===== src/rtl/st_pkg.sv =====
// Shared types and helpers for the Avalon-ST width converters.
package st_pkg;

  typedef enum logic {
    IDLE,
    PKT
  } st_state_e;

  localparam int SAT_W = 16;

  // Lane 0 is the most-significant lane of the wide word.
  function automatic int lane_lsb(input int out_w, input int in_w, input int idx);
    return out_w - (idx + 1) * in_w;
  endfunction

  function automatic int fill_empty(input int ratio, input int in_syms, input int idx);
    return (ratio - 1 - idx) * in_syms;
  endfunction

  function automatic logic [SAT_W-1:0] sat_inc(input logic [SAT_W-1:0] v);
    return (v == '1) ? v : v + 1'b1;
  endfunction

endpackage


===== src/rtl/st_out_reg.sv =====
// Single-slot registered Avalon-ST source stage; holds data stable until out_ready.
module st_out_reg #(
  parameter int W       = 32,
  parameter int EMPTY_W = 2
) (
  input  logic               clk,
  input  logic               rst,
  input  logic               load,
  input  logic [W-1:0]       d_data,
  input  logic               d_sop,
  input  logic               d_eop,
  input  logic [EMPTY_W-1:0] d_empty,
  output logic               free,
  output logic [W-1:0]       out_data,
  output logic               out_valid,
  input  logic               out_ready,
  output logic               out_sop,
  output logic               out_eop,
  output logic [EMPTY_W-1:0] out_empty
);

  // The caller only loads when free, so a load never overwrites a pending beat.
  assign free = !out_valid || out_ready;

  always_ff @(posedge clk or posedge rst) begin
    if (rst) begin
      out_valid <= 1'b0;
      out_data  <= '0;
      out_sop   <= 1'b0;
      out_eop   <= 1'b0;
      out_empty <= '0;
    end else if (load) begin
      out_valid <= 1'b1;
      out_data  <= d_data;
      out_sop   <= d_sop;
      out_eop   <= d_eop;
      out_empty <= d_empty;
    end else if (out_ready) begin
      out_valid <= 1'b0;
    end
  end

endmodule


===== src/rtl/st_width_upsizer.sv =====
// Avalon-ST width upsizer: packs RATIO narrow beats into one wide beat, MS lane first.
// Optional ST_UPSIZE_PKTLEN_EN adds a pkt_len port with the last packet's narrow-beat count.
module st_width_upsizer
  import st_pkg::*;
#(
  parameter int SYM_W       = 8,
  parameter int IN_SYMS     = 2,
  parameter int RATIO       = 2,
  parameter int IN_EMPTY_W  = 1,
  parameter int OUT_EMPTY_W = 2,
  localparam int IN_W       = SYM_W * IN_SYMS,
  localparam int OUT_W      = IN_W * RATIO
) (
  input  logic                   clk,
  input  logic                   rst,
  input  logic [IN_W-1:0]        in_data,
  input  logic                   in_valid,
  output logic                   in_ready,
  input  logic                   in_sop,
  input  logic                   in_eop,
  input  logic [IN_EMPTY_W-1:0]  in_empty,
  output logic [OUT_W-1:0]       out_data,
  output logic                   out_valid,
  input  logic                   out_ready,
  output logic                   out_sop,
  output logic                   out_eop,
  output logic [OUT_EMPTY_W-1:0] out_empty,
  output logic [15:0]            drop_cnt
`ifdef ST_UPSIZE_PKTLEN_EN
  , output logic [15:0]          pkt_len
`endif
);

  // state | meaning
  // IDLE  | outside a packet; sop beat opens at lane 0, other beats are dropped
  // PKT   | inside a packet; beats fill consecutive lanes until RATIO or eop

  localparam int IDX_W = $clog2(RATIO);

  st_state_e               state_q, state_d;
  logic [IDX_W-1:0]        idx_q;
  logic [IN_W-1:0]         acc_q [RATIO-1];
  logic                    sop_pend_q;
  logic [SAT_W-1:0]        drop_cnt_q;
  logic                    closing, xfer, free;
  logic                    accept, load, drop, wide_sop;
  logic [OUT_W-1:0]        wide;
  logic [OUT_EMPTY_W-1:0]  wide_empty;

  assign closing  = (idx_q == IDX_W'(RATIO - 1)) || in_eop;
  assign in_ready = free || !closing;
  assign xfer     = in_valid && in_ready;
  assign drop_cnt = drop_cnt_q;

  always_comb begin
    state_d  = state_q;
    accept   = 1'b0;
    load     = 1'b0;
    drop     = 1'b0;
    wide_sop = sop_pend_q;
    case (state_q)
      IDLE: begin
        wide_sop = 1'b1;
        if (xfer) begin
          if (in_sop) begin
            accept = 1'b1;
            load   = in_eop;
            if (!in_eop) state_d = PKT;
          end else begin
            drop = 1'b1;
          end
        end
      end
      PKT: begin
        if (xfer) begin
          accept = 1'b1;
          load   = closing;
          if (in_eop) state_d = IDLE;
        end
      end
      default: state_d = IDLE;
    endcase
  end

  // Lanes past the current index are left zero.
  always_comb begin
    wide = '0;
    for (int i = 0; i < RATIO - 1; i++) begin
      if (i < int'(idx_q)) wide[lane_lsb(OUT_W, IN_W, i) +: IN_W] = acc_q[i];
    end
    wide[lane_lsb(OUT_W, IN_W, int'(idx_q)) +: IN_W] = in_data;
  end

  assign wide_empty = OUT_EMPTY_W'(fill_empty(RATIO, IN_SYMS, int'(idx_q))
                                   + (in_eop ? int'(in_empty) : 0));

  always_ff @(posedge clk or posedge rst) begin
    if (rst) begin
      state_q    <= IDLE;
      idx_q      <= '0;
      sop_pend_q <= 1'b0;
      drop_cnt_q <= '0;
      for (int i = 0; i < RATIO - 1; i++) acc_q[i] <= '0;
    end else begin
      state_q <= state_d;
      if (drop) drop_cnt_q <= sat_inc(drop_cnt_q);
      if (accept) begin
        if (load) begin
          idx_q      <= '0;
          sop_pend_q <= 1'b0;
        end else begin
          idx_q <= idx_q + 1'b1;
          if (state_q == IDLE) sop_pend_q <= 1'b1;
          for (int i = 0; i < RATIO - 1; i++) begin
            if (int'(idx_q) == i) acc_q[i] <= in_data;
          end
        end
      end
    end
  end

`ifdef ST_UPSIZE_PKTLEN_EN
  logic [SAT_W-1:0] len_cnt_q, len_next, pkt_len_q;

  assign len_next = (state_q == IDLE) ? SAT_W'(1) : sat_inc(len_cnt_q);
  assign pkt_len  = pkt_len_q;

  always_ff @(posedge clk or posedge rst) begin
    if (rst) begin
      len_cnt_q <= '0;
      pkt_len_q <= '0;
    end else if (accept) begin
      len_cnt_q <= len_next;
      if (load && in_eop) pkt_len_q <= len_next;
    end
  end
`endif

  st_out_reg #(
    .W       (OUT_W),
    .EMPTY_W (OUT_EMPTY_W)
  ) u_out_reg (
    .clk       (clk),
    .rst       (rst),
    .load      (load),
    .d_data    (wide),
    .d_sop     (wide_sop),
    .d_eop     (in_eop),
    .d_empty   (wide_empty),
    .free      (free),
    .out_data  (out_data),
    .out_valid (out_valid),
    .out_ready (out_ready),
    .out_sop   (out_sop),
    .out_eop   (out_eop),
    .out_empty (out_empty)
  );

endmodule


===== config.mk =====
export PLATFORM = ihp-sg13g2
export DESIGN_NAME = st_width_upsizer
export DESIGN_NICKNAME = d
export VERILOG_FILES = /design/src/rtl/st_pkg.sv /design/src/rtl/st_out_reg.sv /design/src/rtl/st_width_upsizer.sv
export SDC_FILE = /design/constraint.sdc
export NUM_CORES = 1
export LEC_CHECK = 0
export BUFFER_PORTS_ARGS = -buffer_cell sg13g2_buf_2
export CAP_MARGIN = 25
export CORE_MARGIN = 25
export CORE_UTILIZATION = 30
export CTS_CLUSTER_SIZE = 6
export DETAILED_ROUTE_END_ITERATION = 7
export PLACE_DENSITY = 0.53
export SLEW_MARGIN = 20
export SYNTH_ARGS = -nofsm -noshare
export SYNTH_HDL_FRONTEND = slang
export SYNTH_SLANG_ARGS = --single-unit

===== constraint.sdc =====
create_clock -name clk -period 3.9 [get_ports clk]
set_clock_uncertainty 0.05 [all_clocks]
set_input_delay 0.39 -clock clk [delete_from_list [all_inputs] [get_ports clk]]
set_output_delay 0.39 -clock clk [all_outputs]
set_load 0.005 [all_outputs]

===== ihp-sg13g2_excerpts/config.mk =====
# Some lines of ihp-sg13g2/config.mk
# The design's config.mk overrides what is set with ?=.
export DONT_USE_CELLS += \
sg13g2_lgcp_1 \
sg13g2_sighold \
sg13g2_slgcp_1 \
sg13g2_dfrbp_2
export IO_PLACER_V ?= Metal2
export IO_PLACER_H ?= Metal3
export CORE_MARGIN ?= 17.5
export PLACE_DENSITY ?= 0.65
export MIN_ROUTING_LAYER    ?= Metal2
export MAX_ROUTING_LAYER    ?= Metal5

===== ihp-sg13g2_excerpts/tech.lef =====
# Some lines of ihp-sg13g2/lef/sg13g2_tech.lef
LAYER Metal2
  TYPE ROUTING ;
  DIRECTION VERTICAL ;
  PITCH 0.48 ;
  WIDTH 0.20 ;
END Metal2
LAYER Metal3
  TYPE ROUTING ;
  DIRECTION HORIZONTAL ;
  PITCH 0.42 ;
  WIDTH 0.20 ;
END Metal3
LAYER Metal4
  TYPE ROUTING ;
  DIRECTION VERTICAL ;
  PITCH 0.48 ;
  WIDTH 0.20 ;
END Metal4
LAYER Metal5
  TYPE ROUTING ;
  DIRECTION HORIZONTAL ;
  PITCH 0.42 ;
  WIDTH 0.20 ;
END Metal5
# Some lines of ihp-sg13g2/lef/sg13g2_stdcell.lef
SITE CoreSite
  CLASS CORE ;
  SIZE 0.48 BY 3.78 ;
END CoreSite

===== ihp-sg13g2_excerpts/setRC.tcl =====
# Some lines of ihp-sg13g2/setRC.tcl
# kohm/um and pF/um, for estimates until the routed wires are extracted.
set_layer_rc -layer Metal2 -resistance 2.53519E-03 -capacitance 1.69121E-04
set_layer_rc -layer Metal3 -resistance 1.54329E-03 -capacitance 1.82832E-04
set_layer_rc -layer Metal4 -resistance 6.31424E-04 -capacitance 1.66454E-04
set_layer_rc -layer Metal5 -resistance 6.84051E-04 -capacitance 8.57431E-05
set_wire_rc -signal -resistance 2.07259E-03 -capacitance 1.73072E-04
set_wire_rc -clock -resistance 2.48603E-03 -capacitance 1.44812E-04

===== ihp-sg13g2_excerpts/cells.lib =====
/* Excerpt of the cell library that the flow read, with its values unchanged. Cells: for some kinds
   of gate, the type with the most instances after synthesis (run 1). Some cells of the worst setup
   path after synthesis (run 1) are included. Delay tables are given for some arcs of that path.
   Everything else is left out. */
/* ihp-sg13g2/lib/sg13g2_stdcell_typ_1p20V_25C.lib */
library (sg13g2_stdcell_typ_1p20V_25C) {
  delay_model : table_lookup;
  capacitive_load_unit (1,pf);
  leakage_power_unit : "1pW";
  time_unit : "1ns";
  voltage_unit : "1V";
  nom_temperature : 25;
  nom_voltage : 1.2;
  operating_conditions (sg13g2_stdcell_typ_1p20V_25C) {
    process : 1;
    temperature : 25;
    voltage : 1.2;
  }
  lu_table_template (TIMING_DELAY_7x7ds1) {
    variable_1 : input_net_transition;
    variable_2 : total_output_net_capacitance;
  }
  cell (sg13g2_a21oi_1) {
    area : 9.072;
    cell_leakage_power : 114.477;
    pin (Y) {
      direction : "output";
      function : "!((A1*A2)+B1)";
      max_capacitance : 0.3;
    }
    pin (A1) {
      direction : "input";
      capacitance : 0.00301392;
    }
    pin (A2) {
      direction : "input";
      capacitance : 0.00304949;
    }
    pin (B1) {
      direction : "input";
      capacitance : 0.00287829;
    }
  }
  cell (sg13g2_dfrbpq_1) {
    area : 48.9888;
    cell_leakage_power : 510.516;
    pin (Q) {
      direction : "output";
      function : "IQ";
      max_capacitance : 0.3;
    }
    pin (CLK) {
      direction : "input";
      capacitance : 0.00276968;
    }
    pin (D) {
      direction : "input";
      capacitance : 0.00141962;
    }
    pin (RESET_B) {
      direction : "input";
      capacitance : 0.00508666;
    }
    ff (IQ,IQN) {
      clear : "RESET_B'";
      clocked_on : "CLK";
      next_state : "D";
    }
  }
  cell (sg13g2_mux2_1) {
    area : 18.144;
    cell_leakage_power : 246.339;
    pin (X) {
      direction : "output";
      function : "(!S*A0)+(S*A1)";
      max_capacitance : 0.3;
    }
    pin (A0) {
      direction : "input";
      capacitance : 0.00278055;
    }
    pin (A1) {
      direction : "input";
      capacitance : 0.00288461;
    }
    pin (S) {
      direction : "input";
      capacitance : 0.00505031;
    }
  }
  cell (sg13g2_nand2_1) {
    area : 7.2576;
    cell_leakage_power : 81.2456;
    pin (Y) {
      direction : "output";
      function : "!(A*B)";
      max_capacitance : 0.3;
    }
    pin (A) {
      direction : "input";
      capacitance : 0.00288593;
    }
    pin (B) {
      direction : "input";
      capacitance : 0.00297812;
    }
  }
  cell (sg13g2_nand2b_1) {
    area : 9.072;
    pin (Y) {
      direction : "output";
      function : "!(!A_N*B)";
      max_capacitance : 0.3;
      timing () {
        related_pin : "A_N";
        timing_sense : positive_unate;
        timing_type : combinational;
        cell_rise (TIMING_DELAY_7x7ds1) {
          index_1 ("0.0186, 0.0966, 0.174, 0.3294, 0.6408, 1.263, 2.5074");
          index_2 ("0.001, 0.0234, 0.039, 0.0648, 0.108, 0.18, 0.3");
          values ( \
            "0.0520899, 0.117563, 0.161084, 0.23316, 0.35317, 0.5536, 0.887144", \
            "0.0854411, 0.151485, 0.195193, 0.267197, 0.387421, 0.587662, 0.921631", \
            "0.106475, 0.173123, 0.216762, 0.288729, 0.409, 0.609352, 0.943071", \
            "0.136113, 0.205001, 0.248552, 0.320037, 0.440378, 0.640785, 0.97438", \
            "0.176159, 0.251246, 0.294552, 0.365985, 0.48575, 0.68581, 1.01954", \
            "0.230913, 0.318409, 0.361631, 0.432675, 0.552261, 0.75204, 1.08467", \
            "0.301708, 0.409804, 0.456663, 0.529058, 0.649462, 0.848381, 1.18183" \
          );
        }
      }
    }
    pin (A_N) {
      direction : "input";
      capacitance : 0.00224218;
    }
    pin (B) {
      direction : "input";
      capacitance : 0.00302537;
    }
  }
  cell (sg13g2_nor3_2) {
    area : 16.3296;
    pin (Y) {
      direction : "output";
      function : "!(A+B+C)";
      max_capacitance : 0.6;
      timing () {
        related_pin : "A";
        timing_sense : negative_unate;
        timing_type : combinational;
        cell_rise (TIMING_DELAY_7x7ds1) {
          index_1 ("0.0186, 0.0966, 0.174, 0.3294, 0.6408, 1.263, 2.5074");
          index_2 ("0.001, 0.0468, 0.078, 0.1296, 0.216, 0.36, 0.6");
          values ( \
            "0.0698204, 0.274513, 0.411829, 0.638429, 1.01783, 1.65016, 2.70379", \
            "0.0948904, 0.301871, 0.439684, 0.66699, 1.04692, 1.67923, 2.73304", \
            "0.109775, 0.323608, 0.461461, 0.688967, 1.06903, 1.70201, 2.75691", \
            "0.128533, 0.362803, 0.502901, 0.731004, 1.11134, 1.74478, 2.79978", \
            "0.149125, 0.428172, 0.57874, 0.814054, 1.19694, 1.83053, 2.88534", \
            "0.168562, 0.527175, 0.698296, 0.957682, 1.35908, 2.00138, 3.05584", \
            "0.199321, 0.666973, 0.881741, 1.18385, 1.63132, 2.31513, 3.39595" \
          );
        }
      }
    }
    pin (A) {
      direction : "input";
      capacitance : 0.00575969;
    }
    pin (B) {
      direction : "input";
      capacitance : 0.0057518;
    }
    pin (C) {
      direction : "input";
      capacitance : 0.00557185;
    }
  }
  cell (sg13g2_o21ai_1) {
    area : 9.072;
    cell_leakage_power : 126.64;
    pin (Y) {
      direction : "output";
      function : "!((A1+A2)*B1)";
      max_capacitance : 0.3;
      timing () {
        related_pin : "A2";
        timing_sense : negative_unate;
        timing_type : combinational;
        cell_fall (TIMING_DELAY_7x7ds1) {
          index_1 ("0.0186, 0.0966, 0.174, 0.3294, 0.6408, 1.263, 2.5074");
          index_2 ("0.001, 0.0234, 0.039, 0.0648, 0.108, 0.18, 0.3");
          values ( \
            "0.0393224, 0.133673, 0.19786, 0.304057, 0.481726, 0.777599, 1.27088", \
            "0.0625656, 0.168741, 0.233757, 0.340186, 0.518086, 0.81456, 1.30742", \
            "0.0752713, 0.197652, 0.26575, 0.373535, 0.551716, 0.848064, 1.34173", \
            "0.0903018, 0.244209, 0.320506, 0.435625, 0.617644, 0.914489, 1.40805", \
            "0.105905, 0.314431, 0.408094, 0.540585, 0.739224, 1.04678, 1.54334", \
            "0.119384, 0.412472, 0.536391, 0.703169, 0.938571, 1.28172, 1.80436", \
            "0.127418, 0.532428, 0.707497, 0.935265, 1.23622, 1.65535, 2.25106" \
          );
        }
      }
    }
    pin (A1) {
      direction : "input";
      capacitance : 0.00337155;
    }
    pin (A2) {
      direction : "input";
      capacitance : 0.0033406;
    }
    pin (B1) {
      direction : "input";
      capacitance : 0.00320963;
    }
  }
}

### After elaboration in Yosys (flattened, before gate mapping)

Cells that the tools add are included.
W data, S select, Z words.

* $lt $le $gt $ge: 1
* mux-type cells: 24
* multipliers: 0
* divide/modulo/power cells: 0
* bitwise operators: 4
* add/sub/neg operators: 7
* shifts and indexed selects: 2
* reductions and logical operators: 9
* equality and inequality tests: 1

Operator list (number)
* $neg A7 Y33: 1
* $shift A16 B33 Y32 const A: 1
* $shiftx A16 B33 Y32: 1
* $bwmux W32: 1
* $mux W1: 19
* $add A16 B1 Y16 const B: 1
* $eq A16 B16 Y1 const B: 1
* $mux W16: 1
* $sub A6 B6 Y7 const A: 1
* $pmux W1 S2: 3
* $not A1 Y1: 4
* $logic_or A1 B1 Y1: 3
* $reduce_and A3 Y1: 1
* $add A1 B1 Y2 const B: 1
* $add A2 B2 Y2: 1
* $logic_not A1 Y1: 2
* $reduce_and A2 Y1: 1
* $reduce_bool A2 Y1: 1
* $add A1 B1 Y1 const B: 1
* $logic_and A1 B1 Y1: 1
* $lt A1 B1 Y1 const A: 1
* $sub A1 B1 Y1 const A: 1

* bits in registers: 72
* output and inout bits: 54
* memories kept: 0
* logic and storage cells: 58
* bits of input ports: 23
* memory bits (read-only): 0
* latch bits: 0
* RAM bits: 0

### Depth between registers and ports, before layout

Gate-level depths: netlist (run 1).

* depth in word-level cells: 8
* depth in mapped cells: 8
* depth with buffers taken out: 5

### Hierarchy

Synthesis (run 1) repeated with hierarchy kept, for this count alone.

* cells, all modules: 252
* area total of the unflattened synthesis: 6011.1 um2

By module, submodules not included
* st_width_upsizer: area an instance 3327.6 um2, sequential area each 1714.6 um2, cells each 172, instances 1
* st_out_reg: area an instance 2683.5 um2, sequential area each 1812.6 um2, cells each 80, instances 1

### Least setup slack after synthesis (run 1)

Ideal clock, no wire load.

* path type: input -> register
* start point: in out_ready
* end point: reg drop_cnt_q[6], in the netlist drop_cnt[6]
* path buffers: 0
* cell stages on the path: 5
* data required time: 3.728 ns
* arrival time: 1.095 ns
* setup time: 0.122 ns
* setup slack: 2.633 ns
* cells stage by stage: nand2b_1 > o21ai_1 > nor3_2 > and3_1 > mux2_1

* word-level cells in the longest chain between the ends: 6

RTL lines
* start, declared: line st_width_upsizer.sv:24 `input logic out_ready,`
* $logic_or A1 B1 Y1: line st_out_reg.sv:23 `assign free = !out_valid || out_ready;`
* $logic_or A1 B1 Y1: line st_width_upsizer.sv:51 `assign in_ready = free || !closing;`
* $logic_and A1 B1 Y1: line st_width_upsizer.sv:52 `assign xfer = in_valid && in_ready;`
* $mux W1: line st_width_upsizer.sv:64 `if (xfer) begin`
* $mux W1: line st_width_upsizer.sv:61 `case (state_q)`
* $reduce_and A2 Y1 (no source line)
* end signal, assigned: line st_width_upsizer.sv:106 `if (drop) drop_cnt_q <= sat_inc(drop_cnt_q);`
* end, declared: line st_width_upsizer.sv:44 `logic [SAT_W-1:0] drop_cnt_q;`

Every way passes these cells.
A chain may end at the register's enable or synchronous reset.

### Worst setup path after layout (run 1)

* start point: reg state_q
* end point: reg u_out_reg.out_data[23]

* word-level cells in the longest chain between the ends: 2

RTL lines
* start, declared: line st_width_upsizer.sv:40 `st_state_e state_q, state_d;`
* start signal, assigned: line st_width_upsizer.sv:105 `state_q <= state_d;`
* $not A1 Y1
* $pmux W1 S2 *: line st_width_upsizer.sv:61
* end signal, assigned: line st_out_reg.sv:34 `out_data <= d_data;`
* end, declared: line st_out_reg.sv:14 `output logic [W-1:0] out_data,`

Every way passes the cells marked *; elsewhere a longest branch is shown, timed or not.

### The excerpt's cells in the synthesized netlist (run 1)

Instances and area
* dfrbpq_1: number 72, area 3527.2 um2
* nand2_1: number 64, area 464.5 um2
* o21ai_1: number 38, area 344.7 um2
* a21oi_1: number 26, area 235.9 um2
* mux2_1: number 23, area 417.3 um2
* nand2b_1: number 4, area 36.3 um2
* nor3_2: number 1, area 16.3 um2
* types not in the excerpt (19): number 78, area 742.0 um2
* total: number 306, area 5784.2 um2

### Cell delays on the worst setup path before layout (run 1)

Ideal clock, no wire load.

* path type: input -> register
* arrival at the input port: 0.3900 ns

Arcs
* nand2b_1: timing arc A_N->Y, transitions rise->rise, input transition 0.0000 ns, fanout 2, load capacitance 0.0065 pF, arc delay 0.0600 ns
* o21ai_1: timing arc A2->Y, transitions rise->fall, input transition 0.0445 ns, fanout 5, load capacitance 0.0208 pF, arc delay 0.1340 ns
* nor3_2: timing arc A->Y, transitions fall->rise, input transition 0.1386 ns, fanout 6, load capacitance 0.0180 pF, arc delay 0.1814 ns
* and3_1: timing arc C->X, transitions rise->rise, input transition 0.1627 ns, fanout 2, load capacitance 0.0082 pF, arc delay 0.1746 ns
* mux2_1: timing arc S->X, transitions rise->fall, input transition 0.0534 ns, fanout 1, load capacitance 0.0014 pF, arc delay 0.1548 ns

* arrival time: 1.0948 ns
* data required time: 3.7280 ns
* setup slack: 2.6333 ns

==> results of run 1 <==
## critical path: stages, from the launching register on
cell	delay [ns]
dfrbpq_1	0.21
or2_1	0.18
a22oi_1	0.10
nand2b_1	0.15
buf_1	0.19
buf_1	0.20
buf_1	0.17
buf_1	0.18
nand2_1	0.09
o21ai_1	0.04
## cells by family (layout without fill, tap and decap cells)
group,Yosys count,after routing,share of synthesized area
xor gates and xnor gates,3,3,0.007528
muxes,23,23,0.07215
DFF,72,72,0.6098
and+or+nand+nor,121,121,0.1747
buffers and inverters,20,137,0.02949
AOI/OAI and AO/OA,67,67,0.1063
## through the flow
stage               hold slack [ns]  cell area [um^2]  instances  setup slack [ns]
global route                 0.1698              6991        423             1.988
floorplan                    0.2196              5784        306             1.998
global placement             0.2204              6555        398             2.026
detailed placement           0.2248              6555        398             1.961
finish                       0.1897              6991        423             2.212
CTS                          0.1779              6991        423             2.208
## layout by cell type, fill, tap and decap left out, types with 4 or more instances in the layout
| cell type | n |
|---|---|
| buf_8 | 16 |
| buf_2 | 76 |
| nand2_1 | 64 |
| nand2b_1 | 4 |
| mux2_1 | 23 |
| a21oi_1 | 26 |
| nand4_1 | 4 |
| and2_1 | 19 |
| nand3_1 | 6 |
| buf_1 | 31 |
| o21ai_1 | 38 |
| dfrbpq_1 | 72 |
| inv_1 | 13 |
| nor2_1 | 9 |
## state kept, by name, summed over array words and instances (netlist names), 2 cells and up
| name | cells |
|---|---|
| u_out_reg.out_data | 32 |
| acc_q | 16 |
| drop_cnt | 16 |
| u_out_reg.out_empty | 2 |
## final cells by class
cell class	count	area, um^2
multi-input combinational	214	2087
fill	1206	11820
clock inverter	8	43.55
inverter	5	27.22
clock buffer	17	391.9
sequential	72	3527
timing repair buffer	107	914.5
## path summary, 6_finish.rpt
kind,depth (start not counted),endpoint
hold reg to reg,2,u_out_reg.out_data[11]
setup reg to reg,9,u_out_reg.out_data[23]
min in group asynchronous,2,u_out_reg.out_data[14]
setup / recovery,9,u_out_reg.out_data[23]
hold / removal,3,u_out_reg.out_empty[0]
max in group asynchronous,6,u_out_reg.out_data[23]
## cell usage after synthesis
master	instances
inv_1	5
or2_1	3
buf_8	1
and4_1	1
buf_2	10
xnor2_1	1
nor4_2	1
nor2_2	1
nand2_1	64
nor2_1	9
dfrbpq_1	72
nand4_1	4
and3_1	3
nor2b_1	3
a21o_1	1
buf_1	4
nor3_1	2
a22oi_1	2
nand2b_1	4
nor3_2	1
o21ai_1	38
a21oi_1	26
xor2_1	2
and2_1	19
mux2_1	23
nand3_1	6
## power groups by stage
stage,combinational [uW],clock (uW),sequential [uW]
after floorplan,195,0,1380
after global placement,387,0,1390
after detailed placement,388,0,1390
after CTS,392,530,1380
after global routing,433,562,1400
final,375,519,1380
## routing by layer
metal | GRT usage | up-vias | part of all wire
Metal5 | 0 | - | 0
Metal4 | 0 | 0 | 0.0033
Metal3 | 0.08223 | 12 | 0.50
Metal2 | 0.1070 | 1083 | 0.50
Metal1 | - | 1327 | -
==> results_dict.tcl, run 1 <==
set metrics [dict create \
    grt_pass1_wl_um 18320 \
    hp-start "in_empty" \
    taps 0 \
    critPathKind "register to register" \
    wl_metal3_um 5872 \
    cts_setup_buffers 0 \
    rsz0062_at_grt "no" \
    wire_per_inst_um 27.94 \
    syn2layout_area_growth_pct 20.86 \
    nets 440 \
    synthTopCellsByArea "dfrbpq_1, nand2_1, mux2_1" \
    initial_core_util 0.3075 \
    wl_metal2_um 5907 \
    num_vias 2422 \
    pwr-share-clk 0.228 \
    gp_congestion 0.5205 \
    synthCells 306 \
    syn_area_mm2 0.005784 \
    cts_root_buffer "buf_4" \
    synth-seq-cells 72 \
    drv_fanout 1 \
    violations "fanout limit" \
    ir_drop_mv 4.035 \
    hold_viol_final 0 \
    dieWidth_um 188.9 \
    drive_above_1_share 0.2270 \
    tritoncts "done" \
    cts_sinks 72 \
    cp.required_ns 4.06 \
    seqPwrFrac 0.606 \
    cts.clk_slew.worst_paths_ns 0.03 \
    drc 0 \
    r2r_start "state_q" \
    switchingPower_uw 471.1 \
    slew_viol_final 0 \
    grtUsageTotal 0.04672 \
    fp-row-count 36 \
    arrival_ns 1.84 \
    worst_setup_path_end_kind "register" \
    overflow 0 \
    fp.coreArea_mm2 0.01881 \
    portBuffers 76 \
    fmax_mhz 592.5 \
    internal_power_uw 1801 \
    synth_top_area_cell "dfrbpq_1" \
    crit_fanout 8 \
    yosysTopAreaCellShare 0.6098 \
    diodes 0 \
    timing.critical_path.from "state_q" \
    slew_headroom 0.8675 \
    numCtsBuffers 17 \
    drtAntennaViolNets 0 \
    grt_pass1_vias 2671 \
    utilization 0.3716 \
    dp_hpwl_um 9453 \
    cts_buffer_depth 2 \
    crit_path_start_kind "register" \
    via_per_inst 5.726 \
    yosysUniqueCellTypes 26 \
    grt_max_degree 17 \
    wirelength_um 11820 \
    first_pass_iters 5 \
    sw_frac_of_total 0.2072 \
    status "complete, but fails checks" \
    clk_latency_ns 0.34 \
    syn_nets 329 \
    worst_pin_slew_ns 0.3323 \
    power_uw 2273 \
    dieArea_mm2 0.03567 \
    antenna_found_initial 0 \
    drt-initial-drc-count 92 \
    min_period_over_period 0.4327 \
    pwr-share-comb 0.165 \
    r2r_slack_ns 2.21 \
    syn_avg_cell_area_um2 18.90 \
    power_density_mw_per_mm2 325.2 \
    p_leak_uw 0.7743 \
    htreeDepth 4 \
    yosysWarnings 1 \
    setup_viol 0 \
    max_cap_viol_count 0 \
    hold_path_class "primary input to register" \
    fp.dieH_um 188.9 \
    wl_metal4_um 39 \
    finalSetupTns_ns 0 \
    io_pins 77 \
    cts_resized 0 \
    layout_min_cycle_time_ns 1.688 \
    hold_buffers 0 \
    ys_seq_area_frac 0.6098 \
]
Power figures use the tool's default switching activity.
==> inputs of run 2 (changes only) <==
==> constraint.sdc (replaced) <==
create_clock -name clk -period 1.7 [get_ports clk]
set_clock_uncertainty 0.05 [all_clocks]
set_input_delay 0.17 -clock clk [delete_from_list [all_inputs] [get_ports clk]]
set_output_delay 0.17 -clock clk [all_outputs]
set_load 0.005 [all_outputs]
==> run 2 against run 1 <==
  * The run still ends with fanout limit unresolved
  * Worst hold slack got worse by 0.11 ns
  * First-iteration DRC count down 14%
  * Power is 130% higher
  * Cell count grew 6.6%
  * Non-clock buffer count is 28 higher
  * Setup slack got worse by 2.0 ns
  * Sequential power is 130% higher
  * Die area is the same
  * Via count rose by 5.6%
  * Combinational power up 140%
  * Critical path depth decreased by 1
  * Critical endpoint is now u_out_reg.out_empty[0]
  * Largest cell class unchanged
==> results_dict.tcl, run 2 (synthesis gave the netlist of run 1 again) <==
set metrics [dict create \
    wirelength_um 12200 \
    grt_pass1_vias 2813 \
    hp-start "in_valid" \
    rr_endpoint "u_out_reg.out_empty[0]" \
    wl_metal2_um 6048 \
    dieArea_mm2 0.03567 \
    htreeDepth 4 \
    portBuffers 76 \
    drt-initial-drc-count 79 \
    hold_path_class "primary input to register" \
    io_pins 77 \
    gp_congestion 0.5181 \
    slew_headroom 0.8651 \
    nets 468 \
    status "complete, but fails checks" \
    arrival_ns 1.65 \
    final_cells 451 \
    numCtsBuffers 17 \
    setup_viol 0 \
    num_vias 2557 \
    r2r_slack_ns 0.31 \
    drive_above_1_share 0.2239 \
    whs_path_depth 3 \
    final_cell_mix "buf_2, dfrbpq_1, nand2_1" \
    wire_per_inst_um 27.05 \
    finalSetupTns_ns 0 \
    wl_metal3_um 6132 \
    dpl_cell_area_mm2 0.006626 \
    via_per_inst 5.670 \
    antenna_found_initial 0 \
    drv_fanout 1 \
    cts_root_buffer "buf_4" \
    first_pass_iters 4 \
    fp-row-count 36 \
    taps 0 \
    hold_viol_final 0 \
    r2r_cells 6 \
    syn2layout_area_growth_pct 28.01 \
    top_register "u_out_reg.out_data" \
    drtAntennaViolNets 0 \
    min_period_over_period 0.8755 \
    r2r_start "u_out_reg.out_valid" \
    critPathKind "primary input to register" \
    tritoncts "done" \
    cts.clk_slew.worst_paths_ns 0.03 \
    violations "fanout limit" \
    dieWidth_um 188.9 \
    grt_pass1_wl_um 18990 \
    layout_min_cycle_time_ns 1.488 \
    cts_setup_buffers 0 \
    initial_core_util 0.3075 \
    fp.dieH_um 188.9 \
    cts_buffer_depth 2 \
    crit_path_start_kind "primary input" \
    rsz0062_at_grt "no" \
    final_common_cell "buf_2" \
    clk_latency_ns 0.33 \
    cp.required_ns 1.86 \
    grtUsageTotal 0.04743 \
    largest_reg_flops 32 \
    ir_drop_mv 8.619 \
    power_density_mw_per_mm2 709.9 \
    grt_max_degree 17 \
    cts_sinks 72 \
    diodes 0 \
    crit_fanout 5 \
    design_area_mm2 0.007405 \
    max_cap_viol_count 0 \
    p_leak_uw 0.7552 \
    dp_hpwl_um 9564 \
    fmax_mhz 671.9 \
    utilization 0.3936 \
    slew_viol_final 0 \
    drc 0 \
    overflow 0 \
    placedCellCount 405 \
    hold_end "idx_q" \
    wl_metal4_um 19 \
    worst_pin_slew_ns 0.3382 \
    worst_setup_path_end_kind "register" \
    fp.coreArea_mm2 0.01881 \
]
-- run 2: worst max-delay path by stage --
stage | to | depth (start not counted) | start | slack [ns]
CTS | u_out_reg.out_data[26] | 8 | in_eop | 0.22
detailed placement | u_out_reg.out_data[26] | 7 | in_eop | 0.26
global route | u_out_reg.out_data[26] | 8 | in_eop | 0.1
floorplan | acc_q[0] | 1 | rst | 0.02
finish | u_out_reg.out_empty[0] | 8 | out_ready | 0.21
global placement | u_out_reg.out_data[10] | 7 | in_eop | 0.36
-- run 2: final cells by class --
type	instances	area, um^2
fill	1175	11410
sequential	72	3527
multi-input combinational	214	2087
timing repair buffer	135	1328
clock buffer	17	391.9
clock inverter	8	43.55
inverter	5	27.22
-- run 2: power breakdown --
part	switching, uW	internal, uW
logic	430	470
clock network	467	722
registers	188	2980
-- run 2: through the flow --
stage,power (uW),worst slack [ns],hold WS [ns]
after CTS,5338,0.2221,0.07387
final,5257,0.2117,0.07958
after global placement,4077,0.3586,0.2196
after detailed placement,4093,0.2600,0.2246
after floorplan,3608,0.01772,0.1919
after global routing,5546,0.09770,0.09500
-- run 2: worst max-delay path: stages --
cell           delay [ns]
dlygate4sd3_1        0.37
buf_2                0.08
nand2b_1             0.09
o21ai_1              0.29
nor2_1               0.15
nand3_1              0.08
dlygate4sd3_1        0.38
nand2_1              0.04
-- run 2: layer usage --
metal | part of all wire | global-route usage | up-vias
Metal1 | - | - | 1382
Metal2 | 0.50 | 0.1063 | 1169
Metal3 | 0.50 | 0.08530 | 6
Metal4 | 0.0016 | 0 | 0
Metal5 | 0 | 0 | -
-- run 2: repair_timing --
item / 4_1_cts / 5_1_grt
resized for setup: 0 / 0
hold endpoints to repair: 32 / 0
hold buffers: 21 / 0
==> inputs of run 3 (changes only) <==
==> constraint.sdc (replaced) <==
create_clock -name clk -period 1.7 [get_ports clk]
set_clock_uncertainty 0.05 [all_clocks]
set_input_delay 0.34 -clock clk [delete_from_list [all_inputs] [get_ports clk]]
set_output_delay 0.34 -clock clk [all_outputs]
set_load 0.005 [all_outputs]
==> run 3 against run 2 <==
  * The run still ends with fanout limit unresolved
  * Worst hold slack gained 0.052 ns
  * Die area did not move
  * Core utilization decreased by 1.9 points
  * Critical path type is now register to register
==> results_dict.tcl, run 3 (synthesis gave the netlist of run 1 again) <==
set metrics [dict create \
    setup_viol 0 \
    hold_viol_final 0 \
    r2r_cells 5 \
    seqPwrFrac 0.607 \
    internal_power_uw 4139 \
    fp.coreArea_mm2 0.01881 \
    htreeDepth 4 \
    r2r_start "drop_cnt[7]" \
    cts_sinks 72 \
    rsz0062_at_grt "no" \
    p_leak_uw 0.7632 \
    sw_frac_of_total 0.2071 \
    drtAntennaViolNets 0 \
    switchingPower_uw 1081 \
    power_density_mw_per_mm2 739.9 \
    cts_root_buffer "buf_4" \
    drt-initial-drc-count 111 \
    top_register "u_out_reg.out_data" \
    max_cap_viol_count 0 \
    hold_path_class "primary input to register" \
    syn2layout_area_growth_pct 21.99 \
    regArea_mm2 0.003527 \
    pre_cts_ws_ns 0.2134 \
    r2r_slack_ns 0.39 \
    wl_metal4_um 31 \
    nFillCells 1246 \
    min_period_over_period 0.7710 \
    wl_metal3_um 6127 \
    portBuffers 76 \
    drc 0 \
    whs_ns 0.1312 \
    placedCellCount 405 \
    whs_path_depth 3 \
    fin_ws_ns 0.3893 \
    cts_resized 0 \
    rr_endpoint "drop_cnt[14]" \
    finalSetupTns_ns 0 \
    multiInputGateArea_mm2 0.002087 \
    first_pass_iters 4 \
    power_uw 5221 \
    worst_setup_path_end_kind "register" \
    slew_headroom 0.8731 \
    pwr-share-comb 0.165 \
    wire_per_inst_um 27.98 \
    gp_congestion 0.5217 \
    critPathKind "register to register" \
    dieArea_mm2 0.03567 \
    dp_hpwl_um 9412 \
    grtUsageTotal 0.04672 \
    taps 0 \
    pwr-share-clk 0.229 \
    grt_max_degree 17 \
    final_cell_mix "buf_2, dfrbpq_1, nand2_1" \
    wl_metal2_um 5872 \
    hp-start "in_empty" \
    dieWidth_um 188.9 \
    layout_min_cycle_time_ns 1.311 \
    fmax_mhz 762.9 \
    clk_latency_ns 0.33 \
    worst_pin_slew_ns 0.3181 \
    ir_drop_mv 10.35 \
    drive_above_1_share 0.2349 \
    nets 447 \
    wirelength_um 12030 \
    initial_core_util 0.3075 \
    via_per_inst 5.693 \
    cts.clk_slew.worst_paths_ns 0.03 \
    grt_pass1_wl_um 18450 \
    crit_fanout 5 \
    fp-row-count 36 \
    crit_path_start_kind "register" \
    arrival_ns 1.48 \
    final_common_cell "buf_2" \
    slew_viol_final 0 \
    overflow 0 \
    violations "fanout limit" \
    final_cells 430 \
    diodes 0 \
    drv_fanout 1 \
    grt_pass1_vias 2656 \
    antenna_found_initial 0 \
    cts_buffer_depth 2 \
    io_pins 77 \
    num_vias 2448 \
    numCtsBuffers 17 \
    fp.dieH_um 188.9 \
    cts_setup_buffers 0 \
    cp.required_ns 1.87 \
    tritoncts "done" \
    largest_reg_flops 32 \
    hold_buffers 0 \
    hold_end "u_out_reg.out_empty[0]" \
    status "complete, but fails checks" \
]
==> run 3: cell types whose count changed in the layout (fill, tap and decap cells not counted), sizes merged <==
cell	delta
dlygate4sd3	-21
==> run 3: through the flow <==
stage                     cell area [um^2]  utilization
after floorplan                       5786            -
after global placement                6621       0.3519
after detailed placement              6621       0.3519
after CTS                             7056       0.3751
after global routing                  7056       0.3751
final                                 7056       0.3751
==> run 3: power by group through the flow <==
stage / combinational, uW / clock [uW] / sequential, uW
after floorplan: 447 / 0 / 3160
after global placement: 881 / 0 / 3190
after detailed placement: 889 / 0 / 3200
after CTS: 892 / 1220 / 3180
after global routing: 984 / 1300 / 3220
final: 860 / 1190 / 3170
==> run 3: final cells by class <==
type,instances,area share
timing repair buffer,114,0.1386
clock buffer,17,0.05554
inverter,5,0.004114
multi-input combinational,214,0.2957
sequential,72,0.4999
clock inverter,8,0.006171
==> run 3: worst max-delay path, cell delays in order (launching register included) <==
cell,delay [ns]
dfrbpq_1,0.23
and3_1,0.18
nand4_1,0.22
nor4_2,0.26
nand2_1,0.12
mux2_1,0.14
==> run 3: how the worst max path moves through the flow <==
stage | start | end | slack, ns | cells after the start
CTS | drop_cnt[7] | drop_cnt[14] | 0.37 | 5
global placement | in_eop | drop_cnt[6] | 0.27 | 6
finish | drop_cnt[7] | drop_cnt[14] | 0.39 | 5
floorplan | rst | acc_q[0] | 0.48 | 1
global route | drop_cnt[7] | drop_cnt[0] | 0.25 | 5
detailed placement | in_eop | u_out_reg.out_data[26] | 0.21 | 8
==> run 3: metal layers <==
metal / share of wire / track usage / up-vias
Metal5: 0 / 0 / -
Metal2: 0.49 / 0.1044 / 1096
Metal4: 0.0026 / 0 / 0
Metal3: 0.51 / 0.08425 / 10
Metal1: - / - / 1342
